==> config.mk <==
export PLATFORM = asap7
export DESIGN_NAME = mapu_nxn
export DESIGN_NICKNAME = d
export VERILOG_FILES = /design/src/rtl/mapu_nxn_pkg.sv /design/src/rtl/mapu_nxn_dot.sv /design/src/rtl/mapu_nxn.sv
export SDC_FILE = /design/constraint.sdc
export NUM_CORES = 2
export LEC_CHECK = 0
export BUFFER_PORTS_ARGS = -buffer_cell BUFx3_ASAP7_75t_R
export CORE_MARGIN = 1
export CORE_UTILIZATION = 69
export CORNER = TC
export CTS_CLUSTER_DIAMETER = 10
export DETAILED_ROUTE_END_ITERATION = 7
export PLACE_DENSITY_LB_ADDON = 0.2
export SLEW_MARGIN = 20
export SYNTH_ARGS = -nofsm -noshare
export SYNTH_HDL_FRONTEND = slang
export SYNTH_HIERARCHICAL = 1
export SYNTH_MINIMUM_KEEP_SIZE = 0
export SYNTH_SLANG_ARGS = --single-unit
==> constraint.sdc <==
# times in ps, capacitances in fF
create_clock -name clk -period 3690 [get_ports clk]
set_input_delay 184.5 -clock clk [delete_from_list [all_inputs] [get_ports clk]]
set_output_delay 184.5 -clock clk [all_outputs]
set_load 1 [all_outputs]
==> src/rtl/mapu_nxn_pkg.sv <==
// mapu_nxn_pkg: operation/state encodings and element-range helpers for the N x N matrix unit.
package mapu_nxn_pkg;

    typedef enum logic [1:0] {
        OP_ADD       = 2'b00,
        OP_SUB       = 2'b01,
        OP_MULT      = 2'b10,
        OP_TRANSPOSE = 2'b11
    } op_e;

    typedef enum logic [2:0] {
        ST_IDLE,
        ST_LOAD_A,
        ST_LOAD_B,
        ST_COMPUTE,
        ST_OUTPUT
    } state_e;

    function automatic int acc_width(input int dw, input int n);
        return 2 * dw + $clog2(n);
    endfunction

    function automatic logic signed [63:0] elem_max(input int dw);
        return (64'sd1 <<< (dw - 1)) - 64'sd1;
    endfunction

    function automatic logic is_of(input logic signed [63:0] v, input int dw);
        return (v > elem_max(dw)) || (v < -elem_max(dw) - 64'sd1);
    endfunction

    function automatic logic signed [63:0] clamp(input logic signed [63:0] v, input int dw);
        if (v > elem_max(dw))
            return elem_max(dw);
        else if (v < -elem_max(dw) - 64'sd1)
            return -elem_max(dw) - 64'sd1;
        else
            return v;
    endfunction

endpackage

==> src/rtl/mapu_nxn_dot.sv <==
// mapu_nxn_dot: full-precision signed dot product of one row of A with one column of B.
module mapu_nxn_dot
    import mapu_nxn_pkg::*;
#(
    parameter int DATA_WIDTH = 8,
    parameter int N          = 3
) (
    input  logic [N*DATA_WIDTH-1:0]                   a,
    input  logic [N*DATA_WIDTH-1:0]                   b,
    output logic signed [acc_width(DATA_WIDTH, N)-1:0] dot
);
    localparam int ACC_W = acc_width(DATA_WIDTH, N);

    logic signed [2*DATA_WIDTH-1:0] pa, pb, prod;

    // Operands are widened first so the product is evaluated at full width.
    always_comb begin
        dot  = '0;
        pa   = '0;
        pb   = '0;
        prod = '0;
        for (int k = 0; k < N; k++) begin
            pa   = (2*DATA_WIDTH)'(signed'(a[k*DATA_WIDTH +: DATA_WIDTH]));
            pb   = (2*DATA_WIDTH)'(signed'(b[k*DATA_WIDTH +: DATA_WIDTH]));
            prod = pa * pb;
            dot  = dot + ACC_W'(prod);
        end
    end

endmodule

==> src/rtl/mapu_nxn.sv <==
// mapu_nxn: N x N signed matrix ADD/SUB/MULT/TRANSPOSE unit with valid/ready in and out.
// Define MAPU_NXN_SATURATE_EN to clamp overflowing elements instead of wrapping.
//
// state      | meaning
// IDLE       | block disabled, nothing pending
// LOAD_A     | waiting for operand A and the operation
// LOAD_B     | waiting for operand B (not visited for TRANSPOSE)
// COMPUTE    | result built into staging, one row per cycle for MULT
// OUTPUT     | result presented until accepted
module mapu_nxn
    import mapu_nxn_pkg::*;
#(
    parameter int DATA_WIDTH = 8,
    parameter int N          = 3
) (
    input  logic                      clk,
    input  logic                      reset,
    input  logic                      i_en,
    input  logic [1:0]                i_op,
    input  logic                      i_vld,
    output logic                      o_rdy,
    input  logic [N*N*DATA_WIDTH-1:0] i_mat,
    output logic                      o_vld,
    input  logic                      i_rdy,
    output logic [N*N*DATA_WIDTH-1:0] o_mat,
    output logic                      o_of
);
    localparam int EW    = DATA_WIDTH;
    localparam int MW    = N * N * DATA_WIDTH;
    localparam int ACC_W = acc_width(DATA_WIDTH, N);
    localparam int CW    = $clog2(N + 1);

    state_e                  state, state_nx;
    op_e                     op_q;
    logic [MW-1:0]           a_q, b_q, stage_q, comp_mat;
    logic                    stage_of_q, comp_of, elem_of;
    logic [CW-1:0]           cnt_q, last_cnt;
    logic [N*EW-1:0]         a_row;
    logic [N*ACC_W-1:0]      dots;
    logic signed [EW-1:0]    ea, eb;
    logic signed [63:0]      full;

    // One extra COMPUTE cycle after the last staging write moves staging to the output.
    assign last_cnt = (op_q == OP_MULT) ? CW'(N) : CW'(1);

    always_comb begin
        a_row = '0;
        for (int k = 0; k < N; k++)
            if (int'(cnt_q) < N)
                a_row[k*EW +: EW] = a_q[(int'(cnt_q)*N + k)*EW +: EW];
    end

    for (genvar c = 0; c < N; c++) begin : g_dot
        logic [N*EW-1:0] b_col;
        for (genvar k = 0; k < N; k++) begin : g_col
            assign b_col[k*EW +: EW] = b_q[(k*N + c)*EW +: EW];
        end
        mapu_nxn_dot #(.DATA_WIDTH(DATA_WIDTH), .N(N)) u_dot (
            .a   (a_row),
            .b   (b_col),
            .dot (dots[c*ACC_W +: ACC_W])
        );
    end

    always_comb begin
        comp_mat = stage_q;
        comp_of  = (op_q == OP_MULT) ? stage_of_q : 1'b0;
        ea       = '0;
        eb       = '0;
        full     = '0;
        elem_of  = 1'b0;
        for (int r = 0; r < N; r++) begin
            for (int c = 0; c < N; c++) begin
                ea = a_q[(r*N + c)*EW +: EW];
                eb = b_q[(r*N + c)*EW +: EW];
                case (op_q)
                    OP_ADD:  full = 64'(ea) + 64'(eb);
                    OP_SUB:  full = 64'(ea) - 64'(eb);
                    OP_MULT: full = 64'(signed'(dots[c*ACC_W +: ACC_W]));
                    default: full = 64'(signed'(a_q[(c*N + r)*EW +: EW]));
                endcase
                elem_of = is_of(full, EW);
                if (op_q != OP_MULT || r == int'(cnt_q)) begin
`ifdef MAPU_NXN_SATURATE_EN
                    comp_mat[(r*N + c)*EW +: EW] = EW'(clamp(full, EW));
`else
                    comp_mat[(r*N + c)*EW +: EW] = EW'(full);
`endif
                    comp_of = comp_of | elem_of;
                end
            end
        end
    end

    always_ff @(posedge clk or posedge reset) begin
        if (reset)
            state <= ST_IDLE;
        else
            state <= state_nx;
    end

    always_comb begin
        state_nx = state;
        o_rdy    = i_en && (state == ST_LOAD_A || state == ST_LOAD_B);
        o_vld    = (state == ST_OUTPUT);
        if (!i_en) begin
            state_nx = ST_IDLE;
        end else begin
            case (state)
                ST_IDLE:    state_nx = ST_LOAD_A;
                ST_LOAD_A:  if (i_vld) state_nx = (op_e'(i_op) == OP_TRANSPOSE) ? ST_COMPUTE : ST_LOAD_B;
                ST_LOAD_B:  if (i_vld) state_nx = ST_COMPUTE;
                ST_COMPUTE: if (cnt_q == last_cnt) state_nx = ST_OUTPUT;
                ST_OUTPUT:  if (i_rdy) state_nx = ST_LOAD_A;
                default:    state_nx = ST_IDLE;
            endcase
        end
    end

    always_ff @(posedge clk or posedge reset) begin
        if (reset) begin
            op_q       <= OP_ADD;
            a_q        <= '0;
            b_q        <= '0;
            stage_q    <= '0;
            stage_of_q <= 1'b0;
            cnt_q      <= '0;
            o_mat      <= '0;
            o_of       <= 1'b0;
        end else if (!i_en) begin
            stage_of_q <= 1'b0;
            cnt_q      <= '0;
            o_mat      <= '0;
            o_of       <= 1'b0;
        end else begin
            case (state)
                ST_LOAD_A: if (i_vld) begin
                    a_q        <= i_mat;
                    op_q       <= op_e'(i_op);
                    cnt_q      <= '0;
                    stage_of_q <= 1'b0;
                end
                ST_LOAD_B: if (i_vld) b_q <= i_mat;
                ST_COMPUTE: begin
                    if (cnt_q != last_cnt) begin
                        stage_q    <= comp_mat;
                        stage_of_q <= comp_of;
                        cnt_q      <= cnt_q + 1'b1;
                    end else begin
                        o_mat <= stage_q;
                        o_of  <= stage_of_q;
                    end
                end
                default: ;
            endcase
        end
    end

endmodule

### After elaboration in Yosys (flattened, before gate mapping)

Cells that the tools add are included.

| word-level totals | value |
|---|---|
| output and inout port bits | 75 |
| logic and storage cells | 168 |
| input port bits | 79 |
| register bits | 297 |

| operators by class | value |
|---|---|
| order comparisons | 19 |
| bitwise gates (word level) | 9 |
| $mul | 10 |
| equality and inequality tests | 20 |
| reductions and logical operators | 25 |
| shifts and indexed selects | 3 |
| add/sub/neg operators | 27 |
| mux-type cells | 44 |

Operators with widths:

| operator | count |
|---|---|
| 64-bit one-hot mux with 3 select lines | 9 |
| 64-bit by 8-bit greater-than comparator with 1-bit output (second input constant) | 9 |
| 64-bit by 8-bit < comparator with 1-bit output (second input constant) | 9 |
| 72-bit two-way mux | 3 |
| 8-bit by 8-bit multiplier with 16-bit output | 9 |
| 8-bit by 8-bit adder with 9-bit output | 9 |
| 8-bit by 8-bit subtractor with 9-bit output | 9 |
| 72-bit by 32-bit indexed part select with 8-bit output | 1 |
| 72-bit by 8-bit indexed part select with 8-bit output | 1 |
| 72-bit by 9-bit indexed part select with 8-bit output | 1 |
| 17-bit by 16-bit adder with 18-bit output | 3 |
| 16-bit by 16-bit adder with 17-bit output | 3 |
| 29-bit by 2-bit adder with 29-bit output (second input constant) | 1 |
| 8-bit two-way mux | 3 |
| 1-bit two-way mux | 17 |
| 4-bit AND reduction | 4 |
| 3-bit two-way mux | 5 |
| 3-bit one-hot mux with 5 select lines | 1 |
| 1-bit logical OR | 13 |
| 3-bit inequality test (second input constant) | 4 |
| 1-bit OR | 9 |
| 3-bit AND reduction | 3 |
| 2-bit two-way mux | 4 |
| 3-bit by 2-bit equality test with 1-bit output (second input constant) | 2 |
| other kinds (21) | 25 |

### Longest topological paths before layout

| logic depth | value |
|---|---|
| word-level depth | 31 |
| depth in mapped cells | 37 |
| gate-level depth less buffers | 35 |

### Hierarchy

Netlist, hierarchy kept.

Modules (own cells, without submodules):

| module | times used | area each (µm²) | seq. area each (µm²) | cells an instance |
|---|---|---|---|---|
| mapu_nxn | 1 | 286.949 | 112.587 | 2,027 |
| mapu_nxn_dot (g_dot[1].u_dot) | 1 | 118.914 | 0.000 | 1,123 |
| mapu_nxn_dot (g_dot[0].u_dot) | 1 | 118.011 | 0.000 | 1,105 |
| mapu_nxn_dot (g_dot[2].u_dot) | 1 | 117.719 | 0.000 | 1,110 |

### Least setup slack after synthesis

OpenSTA, ideal clock, no wires.

| timing | value |
|---|---|
| path kind | reg2reg |
| start | reg cnt_q[0] |
| end | reg stage_of_q |
| path buffers | 2 |
| required time | 3,681.8 ps |
| path slack | 2,486.5 ps |
| arrival | 1,195.4 ps |
| stages on the path, launching flop included | 37 |
| path through | DFFASRHQNx1 -> BUFx2 -> BUFx2 -> NAND2x1 -> OA21x2 -> AO21x1 -> AND2x2 -> XNOR2x2 -> XNOR2x2 -> FAx1 -> INVx1 -> FAx1 -> INVx1 -> FAx1 -> INVx1 -> FAx1 -> INVx1 -> FAx1 -> INVx1 -> FAx1 -> INVx1 -> FAx1 -> MAJx2 -> OA21x2 -> OR5x1 -> AO32x1 -> MAJx2 -> AOI21x1 -> XOR2x1 -> OR4x1 -> OR4x1 -> AND2x2 -> OR3x1 -> AO32x1 -> AO21x1 -> OA21x2 -> AO211x2 |

RTL lines:

| what | RTL line | source |
|---|---|---|
| start, declared | mapu_nxn.sv:37 | `logic [CW-1:0] cnt_q, last_cnt;` |
| start signal, assigned | mapu_nxn.sv:148 | `cnt_q <= cnt_q + 1'b1;` |
| 2-bit by 2-bit multiplier with 4-bit output | mapu_nxn.sv:50 | `a_row[k*EW +: EW] = a_q[(int'(cnt_q)*N + k)*EW +: EW];` |
| 72-bit by 8-bit indexed part select with 8-bit output | mapu_nxn.sv:50 |  |
| 8-bit two-way mux (*) | mapu_nxn.sv:49 | `if (int'(cnt_q) < N)` |
| named net a_row[2] | mapu_nxn.sv:38 | `logic [N*EW-1:0] a_row;` |
| 8-bit by 8-bit multiplier with 16-bit output (*) | mapu_nxn_dot.sv:25 | `prod = pa * pb;` |
| 16-bit by 16-bit adder with 17-bit output (*) | mapu_nxn_dot.sv:26 | `dot = dot + ACC_W'(prod);` |
| 17-bit by 16-bit adder with 18-bit output (*) | mapu_nxn_dot.sv:26 |  |
| named net dots[52] | mapu_nxn.sv:39 | `logic [N*ACC_W-1:0] dots;` |
| (+12 left out) | -- |  |
| 1-bit two-way mux | mapu_nxn.sv:83 | `if (op_q != OP_MULT \|\| r == int'(cnt_q)) begin` |
| 1-bit OR | mapu_nxn.sv:89 | `comp_of = comp_of \| elem_of;` |
| 1-bit two-way mux | mapu_nxn.sv:83 |  |
| 1-bit OR | mapu_nxn.sv:89 |  |
| 1-bit two-way mux (*) | mapu_nxn.sv:83 |  |
| 1-bit two-way mux (*) | mapu_nxn.sv:145 | `if (cnt_q != last_cnt) begin` |
| 1-bit one-hot mux with 2 select lines (*) | mapu_nxn.sv:136 | `case (state)` |
| 1-bit two-way mux (*) | mapu_nxn.sv:130 | `end else if (!i_en) begin` |
| end signal, assigned | mapu_nxn.sv:147 | `stage_of_q <= comp_of;` |
| end, declared | mapu_nxn.sv:36 | `logic stage_of_q, comp_of, elem_of;` |

Mark *: on every way through the listed nets, which the timed path passes. The rest lies on a longest branch. The select of a mux whose other input is x is not followed.
A chain may end at the register's enable or synchronous reset.

### Final worst setup path

| timing | value |
|---|---|
| start | reg cnt_q[1] |
| end | reg stage_of_q |

The elaborated chain is that of the path after synthesis.

==> metrics.yaml <==
ios: 154
cp-start-kind: "register"
die_x_um: 32.5
crit_top_cell: "INVx1"
netlist_area_um2: 642
hold_viol: 0
design.core.area_um2: 921
grt_pass1_vias: 42300
max_stage_delay_ps: 123
synth_top_area_cell: "FAx1"
cts_setup_buffers: 0
grt_usage_pct: 17.5
synth.area.top_cells: "FAx1 (21%), DFFASRHQNx1 (18%), INVx1 (8.8%)"
grt_max_degree: 149
ys_warn_count: 35
drcViolationCount: 0
hp-class: "reg2reg"
synth_common_cells: "INVx1 (1298), FAx1 (653), AND2x2 (625)"
post_cts_resize_count: 0
numCtsBuffers: 18
tightest_slew_ps: 298
async_flop_share_pct: 100
slowest_stage: "INVx1"
fmax_mhz: 694
synthCells: 5365
rsz0062_at_grt: "no"
seq_area_frac_synth_pct: 17.5
final_antenna_net_count: 0
fin_crit_ps: 1441
crit_type: "reg2reg"
setup.worst_path.start: "cnt_q[1]"
synth_seq_cells: 297
avgSynthCellArea_um2: 0.120
min_period_over_period_pct: 39.1
crit_buf_inv: 9
port_buffers: 153
syn_to_final_growth_pct: 4.29
drt_wl_total_um: 15500
tns_ps: 0
dieArea_um2: 1060
htree_levels: 1
relSlewSlack_pct: 6.91
yosysMostFrequentCell: "INVx1"
avgViaCountPerCell: 7.77
grt_first_pass_wirelength_um: 23600
antennaDiodeCount: 0
clock-sinks: 297
synth_cell_types: 53
routabilityCongestion: 0.649
firstDrtPassIters: 5
hpwl_um: 12500
r2r_start: "cnt_q[1]"
hold_start: "stage_q[14]"
crit_required_ps: 3781
drv_cap: 0
synth_ff_type: "DFFASRHQNx1"
nets: 6346
clock_skew_ps: 12.9
fillers: 4861
cp.arrival_ps: 1532
clk_pin_slew_ps: 21
rows: 112
die_y_um: 32.5
critPathTopFamily: "buffers and inverters"
num_vias: 45900
outcome: "finished, final reports clean"
cts_root_buf: "BUFx8"
cp_max_fo: 36
drt_iter0_drc: 1358
setup_violations: 0
start_util_pct: 69.7
grt-ovfl-total: 0
avgRoutedWirePerCell_um: 2.62
layout-drive-gt1-share_pct: 34.5
final_max_slew_viol_count: 0
cp-end-kind: "register"
cts-hold-fix-buffers: 0
cts.path.max_buffers: 3
cts_tree: "built"
clock_latency_ps: 97
synth_top_area_share_pct: 20.8
[worst paths after layout]
check                        endpoint  depth (start not counted)  slack [ps]
max                        stage_of_q                         35        2249
min                         o_mat[14]                          1          48
max reg2reg                stage_of_q                         35        2249
min reg2reg                 o_mat[14]                          1          48
max in group asynchronous     a_q[70]                          4        3262
min in group asynchronous    o_mat[8]                          2         126
[per-layer routing]
metal	part of all wire (%)	track usage (%)	routed length, um	vias to the layer above
M7	0.045	0.0783	7	-
M5	3.4	3.38	530	18
M6	0.090	0.0755	14	2
M3	51	37.3	7960	4216
M4	17	6.31	2690	457
M2	28	38.6	4290	26100
M1	-	-	-	15100
[cell type report]
type	count	area, um2	area share (%)
Multi-Input combinational cell	3495	451	67.4
Sequential cell	297	113	16.8
Inverter	1303	57.1	8.54
Timing Repair Buffer	202	19.4	2.90
Tie cell	297	13.0	1.94
Tap cell	281	8.19	1.22
Clock buffer	21	5.69	0.850
Clock inverter	10	1.98	0.296
[worst reg2reg max path: cells and delay by family (launching register included)]
| family | cells | stage delay, ps |
|---|---|---|
| buf+inv | 9 | 382 |
| fa+ha+maj | 7 | 313 |
| simple gates | 7 | 306 |
| compound gates | 7 | 204 |
| xor+xnor | 5 | 178 |
| flops | 1 | 56 |
[placed cells by master, fill, tap and decap left out, drive strengths merged, types with 10 or more instances in the layout]
cell type,Yosys,layout
XNOR2,352,352
OA211,98,98
AND3,109,109
NAND2,254,254
AND4,25,25
OA21,236,236
TIEHI,1,297
INV,1303,1310
OR4,10,10
OR2,43,43
OAI21,52,52
OAI22,77,77
XOR2,142,142
AOI21,92,92
OR3,55,55
NOR2,126,126
AND2,630,630
BUF,269,223
OA222,13,13
AO221,21,21
DFFASRHQN,297,297
AO21,241,241
AO32,13,13
MAJ,163,163
NAND3,10,10
FA,653,653
[cells by family after synthesis]
logic type | after synthesis | synth area share (%)
xor gates and xnor gates | 494 | 12.4
AOI/OAI and AO/OA | 901 | 15.8
DFF | 297 | 17.5
and+or+nand+nor | 1284 | 18.0
other | 1 | 0.00682
adders and majority gates | 816 | 24.1
buffers and inverters | 1572 | 12.1
[stage by stage]
step | hold slack, ps | cell area, um2 | setup WS (ps) | std cells | utilization, %
2_1_floorplan | 55.1 | 655 | 2486 | 5661 | -
3_3_place_gp | 56.8 | 659 | 2299 | 5867 | 71.6
3_5_place_dp | 56.6 | 660 | 2281 | 5869 | 71.6
4_1_cts | 50.5 | 667 | 2278 | 5900 | 72.5
5_1_grt | 49.1 | 669 | 2209 | 5906 | 72.7
6_report | 47.8 | 669 | 2249 | 5906 | 72.7
[sequential cells by signal (all words and copies together), names as in the netlist]
signal / cells
o_mat: 72
state: 3
o_of: 1
op_q: 2
a_q: 72
stage_q: 72
stage_of_q: 1
cnt_q: 2
b_q: 72
Power is left out: the tool's default activity adds up to more than one toggle a clock period on the data nets, which glitch-free logic cannot reach.
